`config.mk`:
```
export PLATFORM = asap7
export DESIGN_NAME = prince_cipher_top_flat
export DESIGN_NICKNAME = d
export VERILOG_FILES = /design/src/rtl/prince_pkg.sv /design/src/rtl/prince_cipher_if.sv /design/src/rtl/prince_round.sv /design/src/rtl/prince_cipher_top.sv /design/src/flat_wrapper.sv
export SDC_FILE = /design/constraint.sdc
export NUM_CORES = 1
export LEC_CHECK = 0
export ABC_AREA = 1
export BUFFER_PORTS_ARGS = -buffer_cell BUFx2_ASAP7_75t_R
export CAP_MARGIN = 20
export CORE_MARGIN = 1
export CORE_UTILIZATION = 40
export CORNER = BC
export CTS_BUF_LIST = BUFx8_ASAP7_75t_R BUFx16f_ASAP7_75t_R
export DETAILED_ROUTE_END_ITERATION = 8
export SLEW_MARGIN = 20
export SYNTH_ARGS = -nofsm -noshare
export SYNTH_HDL_FRONTEND = slang
export SYNTH_SLANG_ARGS = --single-unit
```
`constraint.sdc`:
```
# times in ps, capacitances in fF
create_clock -name clk -period 476 [get_ports clk]
set_clock_uncertainty 20 [all_clocks]
set_input_delay 95.2 -clock clk [delete_from_list [all_inputs] [get_ports clk]]
set_output_delay 95.2 -clock clk [all_outputs]
set_load 0.5 [all_outputs]
```
`src/rtl/prince_pkg.sv`:
```
// PRINCE constants and round primitives shared by the core and its round datapath.
// Nibble 0 is bits [63:60] everywhere; M' columns are the 16-bit slices [63:48]..[15:0].
package prince_pkg;

    localparam int unsigned ROUNDS = 12;
    localparam logic [63:0] ALPHA  = 64'hc0ac29b7c97c50dd;

    localparam logic [63:0] RC [ROUNDS] = '{
        64'h0000000000000000, 64'h13198a2e03707344, 64'ha4093822299f31d0,
        64'h082efa98ec4e6c89, 64'h452821e638d01377, 64'hbe5466cf34e90c6c,
        64'h7ef84f78fd955cb1, 64'h85840851f1ac43aa, 64'hc882d32f25323c54,
        64'h64a51195e0e3610d, 64'hd3b5a399ca0c2399, 64'hc0ac29b7c97c50dd
    };

    function automatic logic [3:0] sbox(input logic [3:0] x);
        logic [63:0] tbl;
        tbl = 64'hbf32ac916780e5d4;
        return tbl[6'd60 - {x, 2'b00} +: 4];
    endfunction

    function automatic logic [3:0] sbox_inv(input logic [3:0] x);
        logic [63:0] tbl;
        tbl = 64'hb732fd89a6405ec1;
        return tbl[6'd60 - {x, 2'b00} +: 4];
    endfunction

    function automatic logic [63:0] s_layer(input logic [63:0] x);
        logic [63:0] y;
        for (int n = 0; n < 16; n++) y[4*n +: 4] = sbox(x[4*n +: 4]);
        return y;
    endfunction

    function automatic logic [63:0] s_inv_layer(input logic [63:0] x);
        logic [63:0] y;
        for (int n = 0; n < 16; n++) y[4*n +: 4] = sbox_inv(x[4*n +: 4]);
        return y;
    endfunction

    // Output nibble m takes input nibble 5m mod 16; the inverse uses 13 = 5^-1 mod 16.
    function automatic logic [63:0] sr(input logic [63:0] x);
        logic [63:0] y;
        for (int m = 0; m < 16; m++) y[60 - 4*m +: 4] = x[60 - 4*((5*m) % 16) +: 4];
        return y;
    endfunction

    function automatic logic [63:0] sr_inv(input logic [63:0] x);
        logic [63:0] y;
        for (int m = 0; m < 16; m++) y[60 - 4*m +: 4] = x[60 - 4*((13*m) % 16) +: 4];
        return y;
    endfunction

    // Block (j,i) of M-hat0 is M_{(i+j)%4}, of M-hat1 is M_{(i+j+1)%4}; M_k drops bit k.
    function automatic logic [63:0] m_prime(input logic [63:0] x);
        logic [63:0] y;
        int          base;
        int          hat;
        y = '0;
        for (int c = 0; c < 4; c++) begin
            base = 63 - 16 * c;
            hat  = (c == 1 || c == 2) ? 1 : 0;
            for (int j = 0; j < 4; j++)
                for (int k = 0; k < 4; k++)
                    for (int i = 0; i < 4; i++)
                        if ((i + j + hat) % 4 != k)
                            y[base - 4*j - k] = y[base - 4*j - k] ^ x[base - 4*i - k];
        end
        return y;
    endfunction

endpackage

```
`src/rtl/prince_cipher_if.sv`:
```
// Host-side bus of the PRINCE core: block/key in, ciphertext and done pulse out.
// The decrypt select exists only when PRINCE_DECRYPT_EN is defined.
interface prince_cipher_if;
    logic [63:0]  plaintext;
    logic [127:0] key;
`ifdef PRINCE_DECRYPT_EN
    logic         decrypt;
`endif
    logic [63:0]  ciphertext;
    logic         done;

    modport master (
        output plaintext, key,
`ifdef PRINCE_DECRYPT_EN
        output decrypt,
`endif
        input  ciphertext, done
    );

    modport slave (
        input  plaintext, key,
`ifdef PRINCE_DECRYPT_EN
        input  decrypt,
`endif
        output ciphertext, done
    );
endinterface

```
`src/rtl/prince_round.sv`:
```
// Combinational PRINCE round: forward (cnt 1..5), middle (cnt 6), inverse (cnt 7..11).
// Zero latency; no flow control. One shared M' instance serves all three round kinds.
module prince_round
    import prince_pkg::*;
(
    input  logic [3:0]  cnt_i,
    input  logic [63:0] state_i,
    input  logic [63:0] k1_i,
    output logic [63:0] state_o
);

    logic        inv_phase;
    logic [3:0]  rc_idx;
    logic [63:0] rc;
    logic [63:0] mp_in;
    logic [63:0] mp_out;

    always_comb begin
        inv_phase = (cnt_i >= 4'd7);
        rc_idx    = inv_phase ? cnt_i - 4'd1 : cnt_i;
        rc        = (rc_idx < 4'(ROUNDS)) ? RC[rc_idx] : '0;
        // Forward and middle rounds feed M' from the S-layer, inverse rounds from SR^-1.
        mp_in     = inv_phase ? sr_inv(state_i ^ k1_i ^ rc) : s_layer(state_i);
        mp_out    = m_prime(mp_in);
        if (cnt_i <= 4'd5) state_o = sr(mp_out) ^ rc ^ k1_i;
        else               state_o = s_inv_layer(mp_out);
    end

endmodule

```
`src/rtl/prince_cipher_top.sv`:
```
// PRINCE core, one round per clock; loads every 12 cycles, result 11 edges after the load edge.
// No backpressure: free-running, host holds inputs across loads. PRINCE_DECRYPT_EN adds decrypt.
module prince_cipher_top
    import prince_pkg::*;
(
    input  logic           clk,
    input  logic           reset,
    prince_cipher_if.slave bus
);

    logic [3:0]  cnt_q,   cnt_d;
    logic [63:0] state_q, state_d;
    logic [63:0] k0p_q,   k0p_d;
    logic [63:0] k1_q,    k1_d;
    logic [63:0] ct_q,    ct_d;
    logic        done_q,  done_d;

    logic [63:0] k0_in, k0p_in, pre_key, post_key, k1_sel, round_out;
    logic        load, last;

    prince_round u_round (
        .cnt_i   (cnt_q),
        .state_i (state_q),
        .k1_i    (k1_q),
        .state_o (round_out)
    );

    always_comb begin
        k0_in    = bus.key[127:64];
        k0p_in   = {k0_in[0], k0_in[63:1]} ^ {63'd0, k0_in[63]};
        pre_key  = k0_in;
        post_key = k0p_in;
        k1_sel   = bus.key[63:0];
`ifdef PRINCE_DECRYPT_EN
        // Alpha reflection: decryption is encryption with k0/k0' swapped and k1 ^ alpha.
        if (bus.decrypt) begin
            pre_key  = k0p_in;
            post_key = k0_in;
            k1_sel   = bus.key[63:0] ^ ALPHA;
        end
`endif
    end

    // The pre-whitening key is consumed at load, so only k0' and k1 are held for the block.
    always_comb begin
        load    = (cnt_q == 4'd0);
        last    = (cnt_q == 4'(ROUNDS - 1));
        cnt_d   = last ? 4'd0 : cnt_q + 4'd1;
        state_d = round_out;
        k0p_d   = k0p_q;
        k1_d    = k1_q;
        ct_d    = ct_q;
        done_d  = 1'b0;
        if (load) begin
            state_d = bus.plaintext ^ pre_key ^ k1_sel ^ RC[0];
            k0p_d   = post_key;
            k1_d    = k1_sel;
        end
        if (last) begin
            ct_d   = round_out ^ RC[ROUNDS - 1] ^ k1_q ^ k0p_q;
            done_d = 1'b1;
        end
    end

    always_ff @(posedge clk or negedge reset) begin
        if (!reset) begin
            cnt_q   <= '0;
            state_q <= '0;
            k0p_q   <= '0;
            k1_q    <= '0;
            ct_q    <= '0;
            done_q  <= 1'b0;
        end else begin
            cnt_q   <= cnt_d;
            state_q <= state_d;
            k0p_q   <= k0p_d;
            k1_q    <= k1_d;
            ct_q    <= ct_d;
            done_q  <= done_d;
        end
    end

    assign bus.ciphertext = ct_q;
    assign bus.done       = done_q;

endmodule

```
`src/flat_wrapper.sv`:
```
// flat-port wrapper written by rule: the top's interface ports become plain ports
module prince_cipher_top_flat import prince_pkg::*;
  (clk, reset, bus_plaintext, bus_key, bus_ciphertext, bus_done);
  prince_cipher_if bus_i ();
  input  logic clk;
  input  logic reset;
  input wire logic [$bits(bus_i.plaintext)-1:0] bus_plaintext;
  input wire logic [$bits(bus_i.key)-1:0] bus_key;
  output wire logic [$bits(bus_i.ciphertext)-1:0] bus_ciphertext;
  output wire logic [$bits(bus_i.done)-1:0] bus_done;
  assign bus_i.plaintext = bus_plaintext;
  assign bus_i.key = bus_key;
  assign bus_ciphertext = bus_i.ciphertext;
  assign bus_done = bus_i.done;
  prince_cipher_top u_core (.clk(clk), .reset(reset), .bus(bus_i));
endmodule
```
-- After elaboration in Yosys (flattened, before gate mapping)
Memory sizes are Yosys's and may differ from the RTL's.
Cells that the tools add are included.
- flip-flop bits (word level): 261
- bits in latches: 0
- memory bits (writable): 0
- bits in read-only memories: 1024
- input bits: 194
- output and inout bits: 65
- logic and storage cells: 211
- memories kept: 1
- add/sub/neg operators: 34
- multiply operators: 0
- div/mod/pow operators: 0
- order comparisons: 4
- equality and inequality tests: 1
- shift operators: 32
- mux-type cells: 9
- bitwise logic cells: 123
- reductions and logical operators: 1
- memory list (name ; words ; bits a word ; rd ports ; clocked after memory_dff ; wr ports ; RTL line ; source):
    (name not given) ; 16 ; 64 ; 1 ; 0 ; 0 ; prince_round.sv:21 ; rc = (rc_idx < 4'(ROUNDS)) ? RC[rc_idx] : '0;
- operator list (operator ; number):
    $shiftx 64x7->4 const A ; 32
    $xor 64x64->64 ; 8
    $mux 64 ; 6
    $sub 6x6->6 const A ; 32
    $xor 1x1->1 ; 112
    $xor 64x1->64 ; 1
    $not 32->32 ; 1
    $mux 4 ; 2
    $ge 5x5->1 const B ; 1
    $not 4->5 ; 1
    $add 4x1->4 const B ; 1
    $eq 4x4->1 const B ; 1
    $ge 4x3->1 const B ; 1
    $le 4x3->1 const B ; 1
    $logic_not 4->1 ; 1
    $lt 4x4->1 const B ; 1
    $sub 4x1->4 const B ; 1
    $mux 1 ; 1

-- Depth between registers and ports, before layout
Gate-level depths: netlist of the first run.
- depth after elaboration: 17
- gate-level depth with buffers: 22
- mapped depth without buffers: 22

-- Modules after synthesis
A second synthesis of the first run with hierarchy kept.
- cell total of the unflattened synthesis: 2879
- area, all modules: 367.474 µm²
- modules (own cells, without submodules) (module ; times used ; cells an instance ; area each (µm²) ; seq. area each (µm²)):
    prince_cipher_top ; 1 ; 1361 ; 206.613 ; 98.940
    prince_round ; 1 ; 1518 ; 160.861 ; 0.000

-- Worst setup path after synthesis of the first run
OpenSTA, ideal clock, no wires.
- path type: reg2reg
- from: register u_core.cnt_q[1]
- to: register u_core.state_q[4]
- library setup time: 14.7 ps
- arrival time: 379.9 ps
- data required time: 441.3 ps
- slack: 61.4 ps
- stages on the path, launching flop included: 19
- buffers on the path: 2
- period minus slack after synthesis: 414.6 ps
- path through: DFFASRHQNx1 > BUFx6f > NAND2x1 > BUFx2 > OAI21x1 > AOI21x1 > XNOR2x2 > XOR2x2 > OAI21x1 > INVx1 > NAND2x1 > AND3x1 > NOR2x2 > XOR2x2 > NAND2x1 > INVx1 > OAI21x1 > AND3x1 > AO21x1
- cells in the longest elaborated chain, start to end: 15
- elaborated cells on any way between the ends: 29
- classes of those cells: 2 x add/sub; 3 x order compare; 1 x shift; 7 x mux; 14 x bitwise; 1 x reduce/logical; 1 x memory
- ends and longest elaborated chain (element ; RTL line ; source):
    from (decl) ; prince_cipher_top.sv:11 ; logic [3:0] cnt_q, cnt_d;
    from (signal assigned) ; prince_cipher_top.sv:74 ; cnt_q <= cnt_d;
    $sub 4x1->4 / $ge 4x3->1 (equally long branches) ; prince_round.sv:20, prince_round.sv:19 ;
    $mux 4 ; prince_round.sv:20 ; rc_idx = inv_phase ? cnt_i - 4'd1 : cnt_i;
    $not 4->5 (implied by the code) ; prince_round.sv:21 ;
    $mem_v2 16x64 ; n/a ;
    $mux 64 (implied by the code) (2 in a row) ; prince_round.sv:21 ;
    $mux 64 ; prince_round.sv:21 ;
    $xor 64x64->64 ; prince_round.sv:23 ; mp_in = inv_phase ? sr_inv(state_i ^ k1_i ^ rc) : s_layer(state_i);
    $mux 64 ; prince_round.sv:23 ;
    $xor 1x1->1 (2 in a row) ; prince_pkg.sv:65 ; y[base - 4*j - k] = y[base - 4*j - k] ^ x[base - 4*i - k];
    $sub 6x6->6 / $xor 64x64->64 (equally long branches) ; prince_pkg.sv:24, prince_round.sv:25 ;
    $shiftx 64x7->4 / $xor 64x64->64 (equally long branches) ; prince_pkg.sv:24, prince_round.sv:25 ;
    $mux 64 ; prince_round.sv:25 ; if (cnt_i <= 4'd5) state_o = sr(mp_out) ^ rc ^ k1_i;
    $mux 64 (*) ; prince_cipher_top.sv:54 ; if (load) begin
    net u_core.state_d[4] ; prince_cipher_top.sv:12 ; logic [63:0] state_q, state_d;
    to (signal assigned) ; prince_cipher_top.sv:75 ; state_q <= state_d;
    to (decl) ; prince_cipher_top.sv:12 ;
Mark *: on every way through the listed nets, which the timed path passes. The rest lies on a longest branch. The select of a mux whose other input is x is not followed.
A chain may end at the register's enable or synchronous reset.

-- Worst setup path in the final report of the first run
- from: register u_core.cnt_q[3]
- to: register u_core.ct_q[52] (netlist: u_core.bus.ciphertext[52])
- cells in the longest elaborated chain, start to end: 16
- elaborated cells on any way between the ends: 30
- classes of those cells: 2 x add/sub; 3 x order compare; 1 x eq/ne; 1 x shift; 6 x mux; 16 x bitwise; 1 x memory
- ends and longest elaborated chain (element ; RTL line ; source):
    $sub 4x1->4 / $ge 4x3->1 (equally long branches) ; prince_round.sv:20, prince_round.sv:19 ;
    $mux 4 ; prince_round.sv:20 ;
    $not 4->5 (implied by the code) ; prince_round.sv:21 ;
    $mem_v2 16x64 ; n/a ;
    $mux 64 (implied by the code) (2 in a row) ; prince_round.sv:21 ;
    $mux 64 ; prince_round.sv:21 ;
    $xor 64x64->64 ; prince_round.sv:23 ;
    $mux 64 ; prince_round.sv:23 ;
    $xor 1x1->1 (2 in a row) ; prince_pkg.sv:65 ;
    $sub 6x6->6 / $xor 64x64->64 (equally long branches) ; prince_pkg.sv:24, prince_round.sv:25 ;
    $shiftx 64x7->4 / $xor 64x64->64 (equally long branches) ; prince_pkg.sv:24, prince_round.sv:25 ;
    $mux 64 ; prince_round.sv:25 ;
    $xor 64x64->64 (2 in a row) ; prince_cipher_top.sv:60 ; ct_d = round_out ^ RC[ROUNDS - 1] ^ k1_q ^ k0p_q;
    to (signal assigned) ; prince_cipher_top.sv:78 ; ct_q <= ct_d;
    to (decl) ; prince_cipher_top.sv:15 ; logic [63:0] ct_q, ct_d;
Several ways; a longest one is shown, not always the timed one. The select of a mux whose other input is x is not followed.

==> impl_metrics.yaml, run 1 <==
floorplan:
  starting_utilization_of_the_core_area: 0.405
  io_pins: 259
  std_cell_rows: 110
  die_w_um: 32.0
  design.die.area_um2: 1020
  die_height_um: 32.0
  design.core.area_um2: 889
worst_setup_path:
  critPathRequiredTime_ps: 512
  crit_chain: "BUFx6f -> OAI21x1 -> AND2x2 -> INVx2 -> BUFx3 -> OAI21x1 -> NAND2x1 -> INVx1 -> NAND2x1 -> NAND2x1 -> XOR2x2 -> NAND2x2 -> INVx1 -> OAI21x1 -> NAND2x1 -> AOI21x1 -> XOR2x1 -> OAI21x1"
  critPathMaxFanout: 19
  critical_path.n_buffers_inverters: 5
  critical-path-top-delay-family: "buffers and inverters"
  cp_data_arrival_time_ps: 503
  setup.worst_path.end_class: "register"
  path_class: "reg2reg"
  setup.worst_path.start_class: "register"
  cp_slowest_cell: "DFFASRHQNx1"
  timing.critical_path.slowest_cell_delay_ps: 44
synth:
  syn-mean-instance-area_um2: 0.129
  ys_ff_latch: 261
  synth_seq_area_share: 0.275
  warning_count_from_the_yosys_run: 1
  synthDistinctLibCells: 40
  postSynthCellCount: 2798
  synth.cell_area_um2: 360
pwr:
  peakVddDrop_v: 0.00338
  post-layout-total-power_mw: 5.06
  power_per_cell_area_nw_per_um2: 12600
  leakage_nw: 237
timing:
  final.setup.worst_slack_ps: 8.96
  final_hold_viol_count: 0
  timing.final.crit_share: 0.981
  setup_repair_after_global_routing_missed_its_margin: "false"
  final_period_minus_worst_setup_slack_ps: 467
  max_slew.worst_pin.slew_ps: 305
  worst_slew_margin_rel: 0.0468
  max_clock_freq_mhz: 2140
  tns_ps: 0
  finalMaxSlewViolations: 0
  final_report_setup_violation_count: 0
clocking:
  cts.reportedPaths.clkPinSlew_ps: 18
  cts-buffers-inserted: 17
  cts_root_buf: "BUFx8"
  clock_path_buffers: 3
  cts_sinks: 261
  post_cts_hold_buffer_count: 0
  clk_latency_ps: 74
  cts_tree: "built"
  cts_htree_levels: 1
finish:
  nets: 3481
  syn_to_final_growth_pct: 11.9
  finalInstanceArea_um2: 402
  antennaDiodeCount: 0
  fillCellCount: 4756
  fraction_of_final_layout_cells_with_drive_strength_greater_than_1: 0.301
detailed_routing:
  detail_route.wl_per_cell_um: 2.53
  length_of_the_first_detailed_routing_pass_in_iterations: 6
  vias: 25307
  drcViolationCount: 0
  drt-total-wl_mm: 9.05
  drtIter0Drc: 615
  route.detailed.vias_per_inst: 7.08
  number_of_nets_still_failing_antenna_checks_after_routing: 0
global_routing:
  grt_start_max_net_pins: 90
  grtUsageTotal: 0.105
  first_global_vias: 22899
  grt_first_pass_wirelength_mm: 13.4
  grt-ovfl-total: 0
hold_path:
  min_path_type: "reg2reg"
place:
  dp_hpwl_mm: 7.32
  final_gp_congestion: 0.621
  dpl-instance-area_um2: 396
  detailedPlace.worstSlack_ps: 22.0
  port_buffer_count: 258
status:
  status: "finished clean"
run:
  max-cap-violations: 0
layout by cell type, fill, tap and decap left out, types with 17 or more instances in the layout:
cell and count:
AND3x1 41, XNOR2x2 138, INVx2 18, OA211x2 17, AO21x1 321, BUFx2 257, OR2x2 18, NOR2x1 312
NAND3x1 24, OA21x2 73, BUFx3 25, TIEHIx1 261, OAI21x1 219, BUFx6f 17, XOR2x2 318, DFFASRHQNx1 261
NAND2x1 309, AOI21x1 178, AND2x2 53, INVx1 310
final timing paths:
check                      depth (start not counted)            start  slack (ps)                        end
max                                               18  u_core.cnt_q[3]           9  u_core.bus.ciphertext[52]
min                                                0  u_core.cnt_q[0]          11            u_core.cnt_q[0]
max reg2reg                                       18  u_core.cnt_q[3]           9  u_core.bus.ciphertext[52]
min reg2reg                                        0  u_core.cnt_q[0]          11            u_core.cnt_q[0]
max in group asynchronous                          2            reset         336           u_core.k0p_q[45]
min in group asynchronous                          1            reset          12           u_core.k0p_q[63]
cell type report:
class	instances	area (um2)	area share
Timing Repair Buffer	301	23.8	0.0592
Clock buffer	17	5.02	0.0125
Tap cell	276	8.05	0.0200
Clock inverter	13	1.30	0.00322
Tie cell	261	11.4	0.0284
Inverter	329	14.7	0.0366
Sequential cell	261	98.9	0.246
Multi-Input combinational cell	2116	239	0.594
kinds of logic (layout without fill, tap and decap cells):
| logic type | Yosys count | in the layout | share of synthesized area |
|---|---|---|---|
| simple gates | 800 | 800 | 0.206 |
| other cells | 1 | 261 | 0.000122 |
| buf+inv | 420 | 660 | 0.0604 |
| compound gates | 853 | 853 | 0.252 |
| flops | 261 | 261 | 0.275 |
| xor+xnor | 463 | 463 | 0.207 |
routing by layer:
layer  track usage  wire, um  up-vias
M6               0         0        0
M4          0.0233       683      220
M1               -         -     9709
M7               0         0        -
M2           0.243      3540    14162
M3           0.222      4560     1214
M5          0.0186       271        2
metrics by stage:
stage | util | hold WS [ps] | instances
2_1_floorplan | - | 15.5 | 3058
3_3_place_gp | 0.445 | 10.2 | 3540
3_5_place_dp | 0.445 | 10.3 | 3540
4_1_cts | 0.452 | 8.29 | 3570
5_1_grt | 0.453 | 8.49 | 3574
6_report | 0.453 | 10.6 | 3574
Yosys cell counts (all sizes together):
| cell | n | area share |
|---|---|---|
| AOI22 | 5 | 0.0020 |
| OA211 | 17 | 0.0055 |
| AO32 | 5 | 0.0016 |
| AND2 | 54 | 0.013 |
| XNOR2 | 138 | 0.062 |
| TIEHI | 1 | 0.00012 |
| OAI22 | 2 | 0.00081 |
| DFFASRHQN | 261 | 0.28 |
| NOR2 | 324 | 0.080 |
| AO21 | 323 | 0.079 |
| AO22 | 1 | 0.00036 |
| INV | 329 | 0.041 |
| XOR2 | 325 | 0.15 |
| AOI221 | 1 | 0.00057 |
| OA21 | 73 | 0.021 |
| AOI21 | 178 | 0.058 |
| NAND3 | 24 | 0.011 |
| BUF | 91 | 0.020 |
| NAND2 | 319 | 0.079 |
| AOI211 | 12 | 0.0058 |
| OR3 | 4 | 0.00097 |
| OAI21 | 219 | 0.071 |
| OA22 | 1 | 0.00041 |
| AO221 | 16 | 0.0065 |
| OR2 | 18 | 0.0044 |
| AND3 | 41 | 0.010 |
| NOR3 | 16 | 0.0071 |
flip-flops by register name (all words and copies together), names as in the netlist:
signal,cells
u_core.state_q,64
u_core.cnt_q,4
u_core.k1_q,64
u_core.bus.done,1
u_core.k0p_q,64
u_core.bus.ciphertext,64
worst reg2reg max path: stages, from the launching register on:
cell,delay (ps)
DFFASRHQNx1,44
BUFx6f,20
OAI21x1,23
AND2x2,26
INVx2,31
BUFx3,35
OAI21x1,17
NAND2x1,31
INVx1,34
NAND2x1,26
NAND2x1,13
XOR2x2,36
NAND2x2,12
INVx1,14
OAI21x1,12
NAND2x1,12
AOI21x1,13
XOR2x1,21
OAI21x1,9
repair_timing:
item                       4_1_cts  5_1_grt
setup endpoints to repair        0        2
setup buffers                    0        3
resized for setup                0        0
where the power goes:
part | total, mW | internal (mW) | switching [mW]
clock | 0.649 | 0.314 | 0.335
combinational | 3.36 | 1.54 | 1.82
sequential | 1.06 | 0.938 | 0.119
total | 5.06 | 2.79 | 2.27
No activity file was read; power rests on OpenSTA's default activity.
==> run 2: changes to the inputs <==
- REMOVE_ABC_BUFFERS: default -> 1
==> run 2 against run 1 <==
  * Die area is the same
  * Maximum frequency is 0.25% higher
  * Sequential power hardly changed
  * Sequential share of layout area about the same
  * Clock power up 2%
  * Worst setup slack gained 1.2 ps
  * Sequential cell count stayed put
  * Final cell count rose by 0.25%
  * Utilization about the same
  * Routed wire length is 0.41% higher
  * Largest power group unchanged
==> impl_metrics.yaml, run 2 (synthesis results as in run 1) <==
status:
  status: "finished clean"
detailed_routing:
  m4RoutedLength_um: 758
  number_of_nets_still_failing_antenna_checks_after_routing: 0
  vias: 25533
  drtIter0Drc: 483
  m2Wirelength_mm: 3.75
  drcViolationCount: 0
  detail_route.wl_per_cell_um: 2.54
  drt-total-wl_mm: 9.09
  maxUsedRoutingLayer: "M5"
  m3_length_mm: 4.28
  length_of_the_first_detailed_routing_pass_in_iterations: 4
  route.detailed.vias_per_inst: 7.13
finish:
  antennaDiodeCount: 0
  mostFrequentLayoutCell: "AO21x1"
  register_area_um2: 98.9
  finalInstanceArea_um2: 403
  syn_to_final_growth_pct: 12.0
  nets: 3491
  multi_input_area_um2: 239
  fillCellCount: 4747
  final_cell_mix: "321 x AO21x1, 318 x XOR2x2, 312 x NOR2x1"
  fraction_of_final_layout_cells_with_drive_strength_greater_than_1: 0.303
floorplan:
  design.die.area_um2: 1020
  design.core.area_um2: 889
  std_cell_rows: 110
  starting_utilization_of_the_core_area: 0.405
  die_height_um: 32.0
  die_w_um: 32.0
  io_pins: 259
timing:
  finalMaxSlewViolations: 0
  final_hold_viol_count: 0
  final_period_minus_worst_setup_slack_ps: 466
  setup_repair_after_global_routing_missed_its_margin: "false"
  final.setup.worst_slack_ps: 10.1
  worst_slew_margin_rel: 0.335
  timing.final.crit_share: 0.979
  max_slew.worst_pin.slew_ps: 213
  final_report_setup_violation_count: 0
  max_clock_freq_mhz: 2150
worst_setup_path:
  critPathRequiredTime_ps: 508
  setup.worst_path.start_class: "register"
  path_class: "reg2reg"
  setup.worst_path.end_class: "register"
  cp_data_arrival_time_ps: 498
  setup.worst_path.start: "u_core.cnt_q[1]"
  critPathMaxFanout: 6
  r2r-start: "u_core.cnt_q[1]"
global_routing:
  grt-ovfl-total: 0
  grt_first_pass_wirelength_mm: 13.4
  grt_start_max_net_pins: 115
  first_global_vias: 22821
  grtUsageTotal: 0.104
place:
  dp_hpwl_mm: 7.24
  port_buffer_count: 258
  final_gp_congestion: 0.605
  dpl-instance-area_um2: 396
  detailedPlace.worstSlack_ps: 9.68
clocking:
  cts_root_buf: "BUFx8"
  cts-buffers-inserted: 17
  cts_htree_levels: 1
  post_cts_hold_buffer_count: 0
  clk_latency_ps: 72
  cts_tree: "built"
  clock_path_buffers: 3
  cts.reportedPaths.clkPinSlew_ps: 17
  cts_sinks: 261
run:
  max-cap-violations: 0
pwr:
  peakVddDrop_v: 0.00464
  power_per_cell_area_nw_per_um2: 12600
  leakage_nw: 238
hold_path:
  hold_path.startpoint: "bus_key[114]"
  min_path_type: "in2reg"
## run 2: repair_timing
item,in CTS,in global routing
setup buffers,0,5
resized for setup,0,1
endpoints found under the setup margin,0,23
## run 2: cell type report
cell class                      count  share of cell area
Timing Repair Buffer              311              0.0600
Clock buffer                       20              0.0138
Tie cell                          261              0.0283
Tap cell                          276              0.0200
Inverter                          329              0.0366
Clock inverter                      9             0.00195
Multi-Input combinational cell   2116               0.594
Sequential cell                   261               0.246
## run 2: critical path, cell delays in order (launching register included)
cell         delay, ps
DFFASRHQNx1         64
BUFx3               25
OAI21x1             16
AOI21x1             24
INVx2               22
NAND2x1             10
AOI21x1             21
XOR2x2              34
XOR2x1              20
AOI21x1             18
NAND2x1             23
INVx2               12
NOR2x2              17
XOR2x2              35
XNOR2x2             30
OAI22x1             12
XOR2x2              29
OAI21x1              8
## run 2: path summary, 6_finish.rpt
check,endpoint,slack (ps),depth (start not counted)
min,u_core.k0p_q[49],17,2
min in group asynchronous,u_core.k0p_q[49],18,1
max reg2reg,u_core.bus.ciphertext[1],10,17
max in group asynchronous,u_core.state_q[46],290,2
min reg2reg,u_core.bus.ciphertext[30],18,1
max,u_core.bus.ciphertext[1],10,17
## run 2: per-stage QoR
stage | total power, mW | instances | util | hold WS, ps | setup TNS [ps]
2_1_floorplan | 3.94 | 2967 | - | 17.0 | -149395
3_3_place_gp | 4.42 | 3549 | 0.446 | 18.0 | 0
3_5_place_dp | 4.42 | 3549 | 0.446 | 18.5 | 0
4_1_cts | 5.09 | 3578 | 0.453 | 7.85 | 0
5_1_grt | 5.27 | 3583 | 0.453 | 12.7 | 0
6_report | 5.08 | 3583 | 0.453 | 16.7 | 0
## run 2: layer usage
layer | GRT usage | vias up
M7 | 0 | -
M3 | 0.207 | 1268
M5 | 0.0206 | 0
M4 | 0.0271 | 184
M1 | - | 9728
M6 | 0 | 0
M2 | 0.256 | 14353
## run 2: where the power goes
group	leakage (nW)	internal (mW)	switching, mW
Combinational	201	1.54	1.81
Clock	6.07	0.338	0.327
Sequential	30.9	0.939	0.119
==> run 3: changes to the inputs <==
- CORE_UTILIZATION: 40 -> 30
==> run 3 against run 2 <==
  * Power is 1.1% higher
  * Clock power is 6.6% higher
  * Register-to-register slack hardly changed
  * Critical path depth is 1 higher
  * Critical endpoint is now u_core.bus.ciphertext[5]
==> impl_metrics.yaml, run 3 (synthesis results as in run 1) <==
pwr:
  leakage_nw: 240
  power_per_cell_area_nw_per_um2: 12600
  peakVddDrop_v: 0.00332
floorplan:
  io_pins: 259
  design.die.area_um2: 1340
  die_height_um: 36.6
  std_cell_rows: 127
  die_w_um: 36.6
  design.core.area_um2: 1190
  starting_utilization_of_the_core_area: 0.304
timing:
  max_clock_freq_mhz: 2150
  worst_slew_margin_rel: 0.389
  final_report_setup_violation_count: 0
  final_period_minus_worst_setup_slack_ps: 465
  final.setup.worst_slack_ps: 11.1
  finalMaxSlewViolations: 0
  final_hold_viol_count: 0
  timing.final.crit_share: 0.977
  tns_ps: 0
  max_slew.worst_pin.slew_ps: 195
finish:
  register_area_um2: 98.9
  multi_input_area_um2: 239
  nets: 3492
  syn_to_final_growth_pct: 12.9
  final_cell_mix: "321 x AO21x1, 318 x XOR2x2, 312 x NOR2x1"
  antennaDiodeCount: 0
  final_util: 0.343
  fillCellCount: 5766
  fraction_of_final_layout_cells_with_drive_strength_greater_than_1: 0.304
  mostFrequentLayoutCell: "AO21x1"
worst_setup_path:
  setup.worst_path.start: "u_core.cnt_q[3]"
  timing.critical_path.slowest_cell_delay_ps: 51
  path_class: "reg2reg"
  r2r-start: "u_core.cnt_q[3]"
  setup.worst_path.end_class: "register"
  setup_slack_reg_to_reg_ps: 11
  setup.worst_path.start_class: "register"
  cp_data_arrival_time_ps: 497
  critical_path.n_buffers_inverters: 3
  critPathRequiredTime_ps: 508
  crit_chain: "BUFx3 -> INVx4 -> NAND2x1 -> AO21x1 -> NOR2x1 -> XNOR2x2 -> XOR2x2 -> AO21x2 -> INVx1 -> OAI21x1 -> NAND2x1 -> NOR2x1 -> NOR2x1 -> XNOR2x2 -> AO21x1 -> AOI21x1 -> OAI21x1 -> NAND2x1"
  critPathMaxFanout: 9
  worstReg2RegEnd: "u_core.bus.ciphertext[5]"
  r2r_cells: 18
  critical-path-top-delay-family: "compound AO/OA/AOI/OAI gates"
  cp_slowest_cell: "DFFASRHQNx1"
clocking:
  post_cts_hold_buffer_count: 0
  cts_root_buf: "BUFx8"
  clock_path_buffers: 3
  cts-buffers-inserted: 18
  cts.reportedPaths.clkPinSlew_ps: 15
  cts_htree_levels: 1
  clk_latency_ps: 73
  cts_sinks: 261
  cts_tree: "built"
detailed_routing:
  drcViolationCount: 0
  number_of_nets_still_failing_antenna_checks_after_routing: 0
  detail_route.wl_per_cell_um: 2.65
  route.detailed.vias_per_inst: 7.10
  drt-total-wl_mm: 9.61
  vias: 25755
  drtIter0Drc: 433
  length_of_the_first_detailed_routing_pass_in_iterations: 5
place:
  detailedPlace.worstSlack_ps: 11.2
  port_buffer_count: 258
  dp_hpwl_mm: 7.77
  final_gp_congestion: 0.612
global_routing:
  first_global_vias: 22814
  grt_first_pass_wirelength_mm: 13.9
  grt-ovfl-total: 0
  grt_start_max_net_pins: 114
  grtUsageTotal: 0.0843
hold_path:
  min_path_type: "in2async"
status:
  status: "finished clean"
run:
  max-cap-violations: 0
==> run 3: changes by cell type in the layout (fill, tap and decap cells not counted), sizes merged <==
cell / delta
CKINVDC: +4
BUF: -1
==> run 3: final cells by class <==
| cell class | instances | share of cell area |
|---|---|---|
| Timing Repair Buffer | 311 | 0.0614 |
| Clock inverter | 13 | 0.00502 |
| Clock buffer | 19 | 0.0139 |
| Inverter | 329 | 0.0363 |
| Tap cell | 318 | 0.0228 |
| Tie cell | 261 | 0.0281 |
| Multi-Input combinational cell | 2116 | 0.589 |
| Sequential cell | 261 | 0.244 |
==> run 3: per-layer routing <==
layer / wire, um / GRT usage / part of all wire
M7: 0 / 0 / 0
M2: 3950 / 0.202 / 0.41
M6: 2 / 0 / 0.00021
M3: 4630 / 0.171 / 0.48
M4: 773 / 0.0237 / 0.080
M5: 257 / 0.0131 / 0.027
==> run 3: power by group <==
part | internal, mW | leakage [nW] | switching, mW
Combinational | 1.54 | 202 | 1.83
Sequential | 0.938 | 30.9 | 0.120
Clock | 0.355 | 6.63 | 0.353
Total | 2.83 | 240 | 2.30
==> run 3: stage by stage <==
stage | std cells | hold slack, ps | instance area [um2] | power [mW]
2_1_floorplan | 2967 | 17.0 | 364 | 3.94
3_3_place_gp | 3584 | 18.0 | 397 | 4.43
3_5_place_dp | 3584 | 18.3 | 397 | 4.44
4_1_cts | 3616 | 3.24 | 405 | 5.16
5_1_grt | 3628 | 3.08 | 406 | 5.34
6_report | 3628 | 6.80 | 406 | 5.13
==> run 3: worst max-delay path by stage <==
stage | endpoint | cells past startpoint
2_1_floorplan | u_core.state_q[11] | 5
3_3_place_gp | u_core.bus.ciphertext[16] | 19
3_5_place_dp | u_core.bus.ciphertext[16] | 19
4_1_cts | u_core.bus.ciphertext[32] | 18
5_1_grt | u_core.bus.ciphertext[0] | 18
6_report | u_core.bus.ciphertext[5] | 18
==> run 3: what timing repair did <==
item	4_1_cts	5_1_grt
gates resized for setup	0	1
endpoints found under the setup margin	0	19
setup buffers	0	11
